`src/rtl/chip_stock_arbiter.sv`:
```
// rtl/chip_stock_arbiter.sv - per-colour chip stock counters with sorter/dispenser update arbitration
module chip_stock_arbiter #(
    parameter int WIDTH        = 6,
    parameter int CAP          = 63,
    parameter int PULSE_CYCLES = 50000,
    parameter int GAP_CYCLES   = 25000
) (
    input  logic             clk,
    input  logic             rst,
    input  logic             sort_req,
    input  logic [1:0]       sort_color,
    output logic             sort_ack,
    output logic             sort_full,
    input  logic             disp_req,
    input  logic [1:0]       disp_color,
    input  logic [WIDTH-1:0] disp_count,
    output logic             disp_busy,
    output logic             disp_done,
    output logic             disp_err,
    output logic [2:0]       eject,
    output logic [WIDTH-1:0] red_count,
    output logic [WIDTH-1:0] green_count,
    output logic [WIDTH-1:0] blue_count
);

    localparam int MAX_CYC = (PULSE_CYCLES > GAP_CYCLES) ? PULSE_CYCLES : GAP_CYCLES;
    localparam int TW      = $clog2(MAX_CYC + 1);
    localparam logic [TW-1:0]    PULSE_LOAD = TW'(PULSE_CYCLES - 1);
    localparam logic [TW-1:0]    GAP_LOAD   = TW'(GAP_CYCLES - 1);
    localparam logic [WIDTH-1:0] CAP_V      = WIDTH'(CAP);

    typedef enum logic [2:0] {
        S_IDLE,
        S_CHECK,
        S_WAIT_GRANT,
        S_PULSE,
        S_GAP,
        S_DONE
    } state_t;

    state_t            r_state;
    state_t            w_next;
    logic [WIDTH-1:0]  r_stock [3];
    logic [1:0]        r_col;
    logic [WIDTH-1:0]  r_rem;
    logic [TW-1:0]     r_timer;
    logic              r_last_disp;

    logic [WIDTH-1:0]  w_sort_cnt;
    logic [WIDTH-1:0]  w_disp_cnt;
    logic              w_sort_valid;
    logic              w_sort_elig;
    logic              w_disp_elig;
    logic              w_sort_gnt;
    logic              w_disp_gnt;
    logic              w_check_bad;

    assign red_count   = r_stock[0];
    assign green_count = r_stock[1];
    assign blue_count  = r_stock[2];

    always_comb begin
        w_sort_cnt = '0;
        w_disp_cnt = '0;
        case (sort_color)
            2'd0:    w_sort_cnt = r_stock[0];
            2'd1:    w_sort_cnt = r_stock[1];
            2'd2:    w_sort_cnt = r_stock[2];
            default: w_sort_cnt = '0;
        endcase
        case (r_col)
            2'd0:    w_disp_cnt = r_stock[0];
            2'd1:    w_disp_cnt = r_stock[1];
            2'd2:    w_disp_cnt = r_stock[2];
            default: w_disp_cnt = '0;
        endcase
    end

    assign w_sort_valid = (sort_color != 2'd3);
    assign sort_full    = w_sort_valid && (w_sort_cnt == CAP_V);
    assign w_sort_elig  = sort_req && w_sort_valid && (w_sort_cnt < CAP_V);
    assign w_disp_elig  = (r_state == S_WAIT_GRANT);

    // On a tie the side that did not win last time gets the update path.
    assign w_sort_gnt = w_sort_elig && (!w_disp_elig || r_last_disp);
    assign w_disp_gnt = w_disp_elig && (!w_sort_elig || !r_last_disp);
    assign sort_ack   = w_sort_gnt;

    assign w_check_bad = (r_col == 2'd3) || (r_rem == '0) || (r_rem > w_disp_cnt);

    always_ff @(posedge clk) begin
        if (rst) begin
            r_state <= S_IDLE;
        end else begin
            r_state <= w_next;
        end
    end

    always_comb begin
        w_next    = r_state;
        disp_busy = (r_state != S_IDLE);
        disp_done = 1'b0;
        disp_err  = 1'b0;
        eject     = 3'b000;
        case (r_state)
            S_IDLE: begin
                if (disp_req) w_next = S_CHECK;
            end
            S_CHECK: begin
                disp_err = w_check_bad;
                w_next   = w_check_bad ? S_IDLE : S_WAIT_GRANT;
            end
            S_WAIT_GRANT: begin
                if (w_disp_gnt) w_next = S_PULSE;
            end
            S_PULSE: begin
                eject = 3'b001 << r_col;
                if (r_timer == '0) w_next = S_GAP;
            end
            S_GAP: begin
                if (r_timer == '0) w_next = (r_rem != '0) ? S_WAIT_GRANT : S_DONE;
            end
            S_DONE: begin
                disp_done = 1'b1;
                w_next    = S_IDLE;
            end
            default: w_next = S_IDLE;
        endcase
    end

    always_ff @(posedge clk) begin
        if (rst) begin
            for (int c = 0; c < 3; c++) r_stock[c] <= '0;
            r_col       <= 2'd0;
            r_rem       <= '0;
            r_timer     <= '0;
            r_last_disp <= 1'b1;
        end else begin
            if (r_state == S_IDLE && disp_req) begin
                r_col <= disp_color;
                r_rem <= disp_count;
            end
            // The timer is loaded on the grant so PULSE lasts exactly PULSE_CYCLES.
            if (w_disp_gnt) begin
                r_rem   <= r_rem - 1'b1;
                r_timer <= PULSE_LOAD;
            end else if (r_state == S_PULSE && r_timer == '0) begin
                r_timer <= GAP_LOAD;
            end else if (r_timer != '0) begin
                r_timer <= r_timer - 1'b1;
            end
            if (w_sort_gnt || w_disp_gnt) r_last_disp <= w_disp_gnt;
            for (int c = 0; c < 3; c++) begin
                if (w_sort_gnt && sort_color == 2'(c)) begin
                    r_stock[c] <= r_stock[c] + 1'b1;
                end else if (w_disp_gnt && r_col == 2'(c)) begin
                    r_stock[c] <= r_stock[c] - 1'b1;
                end
            end
        end
    end

endmodule
```
`config.mk`:
```
export PLATFORM = ihp-sg13g2
export DESIGN_NAME = chip_stock_arbiter
export DESIGN_NICKNAME = d
export VERILOG_FILES = /design/src/rtl/chip_stock_arbiter.sv
export SDC_FILE = /design/constraint.sdc
export NUM_CORES = 1
export LEC_CHECK = 0
export BUFFER_PORTS_ARGS = -buffer_cell sg13g2_buf_2
export CAP_MARGIN = 20
export CORE_MARGIN = 24
export CORE_UTILIZATION = 55
export CTS_BUF_LIST = sg13g2_buf_2
export CTS_CLUSTER_SIZE = 7
export DETAILED_ROUTE_END_ITERATION = 10
export PLACE_DENSITY = 0.83
export SETUP_SLACK_MARGIN = 0.3
export SLEW_MARGIN = 20
export SYNTH_ARGS = -nofsm -noshare
export SYNTH_HDL_FRONTEND = slang
export SYNTH_SLANG_ARGS = --single-unit
```
`constraint.sdc`:
```
create_clock -name clk -period 1.59 [get_ports clk]
set_input_delay 0 -clock clk [delete_from_list [all_inputs] [get_ports clk]]
set_output_delay 0 -clock clk [all_outputs]
set_load 0.05 [all_outputs]
```
**Word-level counts from Yosys, hierarchy flattened**

Memory sizes are Yosys's and may differ from the RTL's.
Cells that the tools add are included.

- Mux-type cells: 46
- Add/subtract/negate cells: 8
- Magnitude comparators: 2
- Shift operators: 1
- Equal/unequal tests: 16
- Bitwise logic cells: 6
- Reduce and logical (&&, ||, !) cells: 35

Operators by type and width:

| cell | number |
|---|---|
| 2-to-1 mux 16 bit | 3 |
| 2-to-1 mux 6 bit | 8 |
| case mux 6 bit (3 select lines) | 2 |
| 2-to-1 mux 1 bit | 25 |
| subtractor 6 x 1 -> 6 bit (second input constant) | 4 |
| adder 6 x 1 -> 6 bit (second input constant) | 3 |
| 2-to-1 mux 3 bit | 6 |
| zero test 16 bit | 1 |
| nonzero test 16 bit | 1 |
| subtractor 16 x 1 -> 16 bit (second input constant) | 1 |
| case mux 3 bit (5 select lines) | 1 |
| logical AND 1 bit | 13 |
| != test 2 bit (second input constant) | 4 |
| equality test 2 bit (second input constant) | 3 |
| equality test 3 x 2 -> 1 bit (second input constant) | 2 |
| equality test 3 bit (second input constant) | 2 |
| equality test 6 bit (second input constant) | 1 |
| > comparator 6 bit | 1 |
| zero test 6 bit | 1 |
| < comparator 6 bit (second input constant) | 1 |
| OR 1 bit | 6 |
| nonzero test 3 bit | 2 |
| nonzero test 6 bit | 1 |
| logical OR 1 bit | 5 |
| other kinds (12) | 17 |

- Memories kept: 1
- Output and inout port bits: 26
- Memory bits (writable): 18
- Input bits: 14
- Register bits after elaboration: 28
- Logic and storage cells: 122

Memory list:

| name | depth | width | read ports | clocked after memory_dff | wr ports | line | text |
|---|---|---|---|---|---|---|---|
| r_stock | 3 | 6 | 3 | 0 | 3 | 43 | `logic [WIDTH-1:0] r_stock [3];` |

**Longest topological paths before layout**

Gate-level depths: netlist of run 1.

- Depth in word-level cells: 13
- Depth in mapped cells: 11
- Gate-level depth less buffers: 7

**Worst setup path after synthesis of run 1**

No wires, ideal clock.

- Path kind: register to register
- Start point: memory r_stock[1][1]
- End point: memory r_stock[0][5]
- Path slack: -0.185 ns
- Cell stages (with the launch flop): 12
- Buffers on the path: 4
- Library setup time: 0.122 ns
- Arrival: 1.653 ns
- Required time: 1.468 ns
- Clock period less this slack: 1.775 ns
- Cell sequence: dfrbpq_1 -> buf_8 -> and3_1 -> buf_8 -> nand4_1 -> nand4_1 -> buf_2 -> nand4_1 -> buf_2 -> or4_1 -> a21oi_1 -> mux2_1

RTL lines:

| item | line |
|---|---|
| start, declared | 43 |

**Worst setup path after layout of run 1**

- Start point: register r_col[1]
- End point: output port disp_err

- Cells in the longest elaborated chain, start to end: 5
- Elaborated cells between the ends (all ways): 9
- Classes of those cells: 1 x order compare; 3 x eq/ne; 2 x mux; 3 x reduce/logical

Ends and longest elaborated chain:

| item | line | text |
|---|---|---|
| start, declared | 44 | `logic [1:0] r_col;` |
| start signal, assigned | 140 | `r_col <= disp_color;` |
| equality test 2 bit (tied with other cells) | 71 | `case (r_col)` |
| case mux 6 bit (3 select lines) | 71 |  |
| > comparator 6 bit | 89 | `assign w_check_bad = (r_col == 2'd3) \|\| (r_rem == '0) \|\| (r_rem > w_disp_cnt);` |
| logical OR 1 bit (*) | 89 |  |
| 2-to-1 mux 1 bit (*) | 105 | `case (r_state)` |
| end, declared | 19 | `output logic disp_err,` |

Mark *: on every way between the ends. The rest lies on a longest branch, timed or not.

==> metrics, run 1 <==
vias in the first global route=3511; die footprint=0.0241 mm2; CTS Buf Count=9; arrival time worst endpoint=1630 ps; buffers added on ports=39; unrepaired setup endpoints after global routing=yes; # diodes=0; CTS Buffer Depth=2; die height=155 um; final worst-path cycle share=1.03; Cell Chain, Critical Path=buf_2, nor2b_2, buf_2, a22oi_1, buf_1, nand3_1, a21oi_1, nor2b_2, a21o_1, a21oi_2, buf_8; sequential area share after synthesis=0.357; Relative slew margins=0.905; grt total ovfl=0; Post-Synthesis Cells=450; Leak=231 nW; peak supply drop=6550 uV; post-route minimum period=1630 ps; max-fanout violation count=0; clk_skew=23.2 ps; DRC=0; Yosys Warn Count=1; DR vias/cell=6.26; FF+latch count, synth=46; Num Clock Sinks=46; layout cell share with drive strength beyond 1=0.251; clock-pin transition on the worst setup and hold timing paths=70 ps; antenna violations before repair=0; CTS tree=done; Slew @ Worst Pin=237 ps; Max-Cap Viols=0; Final HPWL DP=10300 um; Synth Area per Inst=14.0 um2; slowest stage delay, CP=260 ps; failing checks=setup timing; largest net degree at the start of global routing=9; worst min-delay path startpoint=disp_req; ANT nets after route=0; initial DRC count=471; vias=3910; delay-heaviest family, CP=compound AO/OA/AOI/OAI gates; fin cells=625; max-slew violation count=0; Die W=155 um; Worst-Skew Late Latency=290 ps; Yosys cell types=33; P&R area growth vs syn=29.8%; first-pass GRT wire length=22400 um; Cell Rows=27; outcome=finished with violations; dpl cell area=0.00695 mm2; Setup crit end kind=primary output; highest clock rate=613 MHz; Final Core Density=0.750; final setup violating endpoints=2; Post-Syn Area=0.00631 mm2; Reg-to-Reg Start=r_stock[0][0]$_SDFFCE_PN0P_; H-tree depth=3; drt wl/cell=23.7 um; CP required=1590 ps; pwr/cell area=498 mW/mm2; Pre-Repair DR Iteration Count=4; Critical Path Source=r_col[1]$_SDFFE_PP0P_; GP Congestion=0.485; critical path class=flip-flop to primary output; hold slack final=37.2 ps; class of the worst hold path=primary input to flip-flop; CP max stage cell=dfrbpq_2; tap cell count=0; total length of routed wires=14800 um; Top Ports=40; initial core utilization=0.578; WP buf/inv=4; Startpoint Class=flip-flop; final worst slack=-41.5 ps; # fillers=482; Core Region=0.0109 mm2; crit path max fanout=6; Root Driver=buf_2; Fin. Hold Viols=0; Placed Instances=540; overall global routing resource usage=0.0802; nets@finish=634; final instance area=0.00819 mm2
logic make-up (layout without fill, tap and decap cells):
family | after synthesis | after routing | share of synthesized area
other cells | 1 | 46 | 0.00115
buf+inv | 63 | 193 | 0.0978
compound gates | 106 | 106 | 0.170
flops | 46 | 46 | 0.357
xor+xnor | 9 | 9 | 0.0207
mux | 14 | 14 | 0.0403
simple gates | 211 | 211 | 0.313
path summary, 6_finish.rpt:
check | slack (ps) | depth (start not counted) | to
max | -40 | 11 | disp_err
min | 40 | 4 | r_state[1]$_SDFFE_PP0P_
max reg2reg | -20 | 10 | r_stock[1][1]$_SDFFCE_PN0P_
min reg2reg | 370 | 2 | r_timer[11]$_SDFFE_PP0P_
repair_timing:
item / 4_1_cts / 5_1_grt
hold buffers: 8 / 1
hold endpoints to repair: 8 / 1
setup endpoints to repair: 48 / 51
cloned: 0 / 0
pin swaps: 35 / 19
resized for setup: 53 / 35
setup buffers: 42 / 18
tightest hold or removal path: cells and delay by family:
family | cells | cell delay (ps)
simple gates | 1 | 80
buf+inv | 1 | 70
compound gates | 2 | 120
cells in the final DEF, fill, tap and decap left out, drive strengths merged, types with 4 or more instances in the layout:
| master | instances |
|---|---|
| dlygate4sd3 | 9 |
| a221oi | 12 |
| or4 | 9 |
| and2 | 16 |
| nor3 | 12 |
| nor2b | 23 |
| buf | 167 |
| nor2 | 50 |
| nand4 | 13 |
| and3 | 5 |
| a22oi | 21 |
| or2 | 8 |
| tiehi | 46 |
| nor4 | 10 |
| and4 | 4 |
| xor2 | 6 |
| dfrbpq | 46 |
| nand3 | 13 |
| nand2 | 24 |
| inv | 17 |
| mux2 | 14 |
| nand2b | 14 |
| or3 | 9 |
| o21ai | 29 |
| a21oi | 41 |
metal layers:
layer,routed length (um),share of wire,vias up,track usage
Metal5,71,0.0048,-,0
Metal1,-,-,1924,-
Metal2,7670,0.52,1754,0.218
Metal3,5870,0.40,226,0.113
Metal4,1200,0.081,6,0.00285
sequential cells by signal, summed over array words and instances, names as in the netlist:
register     cells
r_last_disp      1
r_timer         16
r_rem            6
r_state          3
r_stock         18
r_col            2
synthesized netlist by cell type, drive strengths merged:
master / instances / area, um2
nor3: 12 / 109
nand4: 13 / 142
a21oi: 41 / 372
tiehi: 1 / 7.26
buf: 48 / 535
and2: 16 / 145
a22oi: 21 / 228
a21o: 3 / 38.1
or3: 9 / 114
or2: 8 / 72.6
o21ai: 29 / 263
or4: 9 / 131
xor2: 6 / 87.1
nand2b: 14 / 127
a221oi: 12 / 174
nand2: 24 / 181
mux2: 14 / 254
nor4: 10 / 120
and4: 4 / 58.1
nand3b: 1 / 12.7
and3: 5 / 63.5
xnor2: 3 / 43.5
nor2b: 23 / 209
nand3: 13 / 118
inv: 15 / 81.6
nor2: 50 / 370
dfrbpq: 46 / 2250
where the power goes:
group	switching, mW	internal [mW]
combinational	0.881	0.720
clock	0.279	0.175
sequential	0.145	1.88
final cells by class:
| cell class | instances | area (um2) | area share |
|---|---|---|---|
| clock inverters | 2 | 10.9 | 0.00133 |
| inverters | 15 | 87.1 | 0.0106 |
| flip-flops and latches | 46 | 2290 | 0.280 |
| clock buffers | 14 | 127 | 0.0155 |
| tie cells | 46 | 334 | 0.0407 |
| repair buffers | 162 | 1700 | 0.207 |
| multi-input cells | 340 | 3640 | 0.445 |
per-stage QoR:
step	worst slack (ps)	total power, mW	setup TNS (ps)
3_5_place_dp	-42.2	3.28	-110
3_3_place_gp	12.5	3.22	0
2_1_floorplan	-32.1	3.06	-51.6
5_1_grt	-171	4.29	-1540
6_report	-41.5	4.08	-60.7
4_1_cts	-17.7	3.87	-17.7
Power figures use the tool's default switching activity.
==> run 2: changes to the inputs <==
CORE_ASPECT_RATIO = 0.6   (was default)
CORE_UTILIZATION = 60   (was 55)
MAX_ROUTING_LAYER = Metal4   (was default)
PLACE_DENSITY = 0.86   (was 0.83)
clock period = 2.1 ns   (was 1.59 ns; I/O delays follow)
==> run 2 against run 1 <==
  * The run now ends clean
  * Sequential share of layout area is 3.7 points higher
  * Hold slack worse by 6.5 ps
  * First-iteration DRC count is 42% lower
  * Utilization is 3.4 points lower
  * Largest power group unchanged
  * Sequential power is 24% lower
==> metrics, run 2 (same netlist as run 1, synthesis figures left out) <==
vias in the first global route=3437; GR peak layer=Metal2; tap cell count=0; CP required=2250 ps; vias=3528; Slew @ Worst Pin=370 ps; post-route minimum period=1770 ps; largest net degree at the start of global routing=9; Setup crit end kind=flip-flop; crit path max fanout=8; max-fanout violation count=0; Core Region=0.00998 mm2; most frequent cells in the layout=54 x buf_2, 48 x nor2_1, 46 x tiehi, 41 x buf_1; highest clock rate=565 MHz; critical path class=flip-flop to flip-flop; final instance area=0.00715 mm2; Num Clock Sinks=46; most common cell after layout, fill and taps aside=buf_2; Top reg by flops=r_stock; Worst-Skew Late Latency=260 ps; H-tree depth=3; # fillers=504; peak supply drop=4370 uV; Leak=206 nW; final worst-path cycle share=0.844; top flop regs=r_stock: 18 flops, r_timer: 16 flops, r_rem: 6 flops; Max-Cap Viols=0; Final HPWL DP=10500 um; DRC=0; nets@finish=570; arrival time worst endpoint=1920 ps; Sum Neg Setup Slack=0 ps; max-slew violation count=0; CTS Buf Count=9; total length of routed wires=13700 um; final setup violating endpoints=0; Fin. Hold Viols=0; CTS tree=done; Top Ports=40; grt total ovfl=0; unrepaired setup endpoints after global routing=yes; Root Driver=buf_2; dpl cell area=0.00670 mm2; initial core utilization=0.632; CTS Buffer Depth=2; # diodes=0; first-pass GRT wire length=21100 um; overall global routing resource usage=0.108; clk_skew=10.6 ps; Relative slew margins=0.852; antenna violations before repair=0; GP Congestion=0.612; DR vias/cell=6.35; buffers added on ports=39; fin cells=556; Startpoint Class=flip-flop; Metal2 Use GR=0.176; Reg-to-Reg Start=r_stock[2][2]$_DFFE_PP_; Critical Path Source=r_stock[2][2]$_DFFE_PP_; initial DRC count=272; GRT Metal3 Usage=0.138; drt wl/cell=24.6 um; class of the worst hold path=primary input to flip-flop; pwr/cell area=388 mW/mm2; Placed Instances=520; clock-pin transition on the worst setup and hold timing paths=70 ps; die height=127 um; outcome=finished clean; Cell Rows=20; Die W=180 um; Tot Pwr=2.77 mW; ANT nets after route=0; Pre-Repair DR Iteration Count=5; max reg flops=18; die footprint=0.0230 mm2; P&R area growth vs syn=13.3%; worst min-delay path startpoint=disp_req; GRT Metal4 Usage=0; layout cell share with drive strength beyond 1=0.138
==> run 2: cell types whose count changed in the layout (fill, tap and decap cells not counted), sizes merged <==
cell	change
dlygate4sd3	-1
buf	-68
==> run 2: cell type report <==
cell class                      instances  area [um2]  share of cell area
Clock buffer                            9        81.6              0.0114
Clock inverter                          2        10.9             0.00152
Inverter                               15        81.6              0.0114
Multi-Input combinational cell        340        3460               0.484
Sequential cell                        46        2260               0.317
Tie cell                               46         334              0.0467
Timing Repair Buffer                   98         913               0.128
==> run 2: final timing paths <==
check                                  end  slack (ps)  cells past startpoint
setup / recovery   r_stock[2][1]$_DFFE_PP_         330                     11
setup reg to reg   r_stock[2][1]$_DFFE_PP_         330                     11
hold / removal     r_state[1]$_SDFFE_PP0P_          30                      4
hold reg to reg   r_timer[11]$_SDFFE_PP0P_         330                      2
==> run 2: routing by layer <==
layer	vias up	wire length, um
Metal1	1783	-
Metal2	1613	6220
Metal3	132	6830
Metal4	0	609
Metal5	-	0
==> run 2: power breakdown <==
part | total [mW] | switching (mW) | internal (mW)
Clock | 0.277 | 0.189 | 0.0879
Combinational | 0.971 | 0.572 | 0.399
Sequential | 1.53 | 0.113 | 1.42
==> run 2: worst max-delay path: stages (launching register included) <==
cell	delay (ps)
dfrbpq_2	240
and3_2	140
a221oi_1	250
buf_1	150
nand4_1	150
buf_1	120
a221oi_1	140
buf_2	140
buf_1	100
nor2_1	40
a22oi_1	100
o21ai_1	90
==> run 2: repair_timing <==
action | 4_1_cts | 5_1_grt
setup buffers | 7 | 10
gates resized for setup | 3 | 17
hold buffers | 8 | 0
pin swaps | 5 | 10
gates cloned | 0 | 0
endpoints found under the setup margin | 16 | 32
endpoints found under the hold margin | 8 | 0
==> run 2: stage by stage <==
step | utilization | hold slack [ps] | worst slack (ps)
6_report | 0.716 | 30.7 | 329
5_1_grt | 0.716 | 31.8 | 244
4_1_cts | 0.703 | 13.9 | 238
3_5_place_dp | 0.672 | 192 | 232
3_3_place_gp | 0.672 | 173 | 347
2_1_floorplan | - | 106 | 325
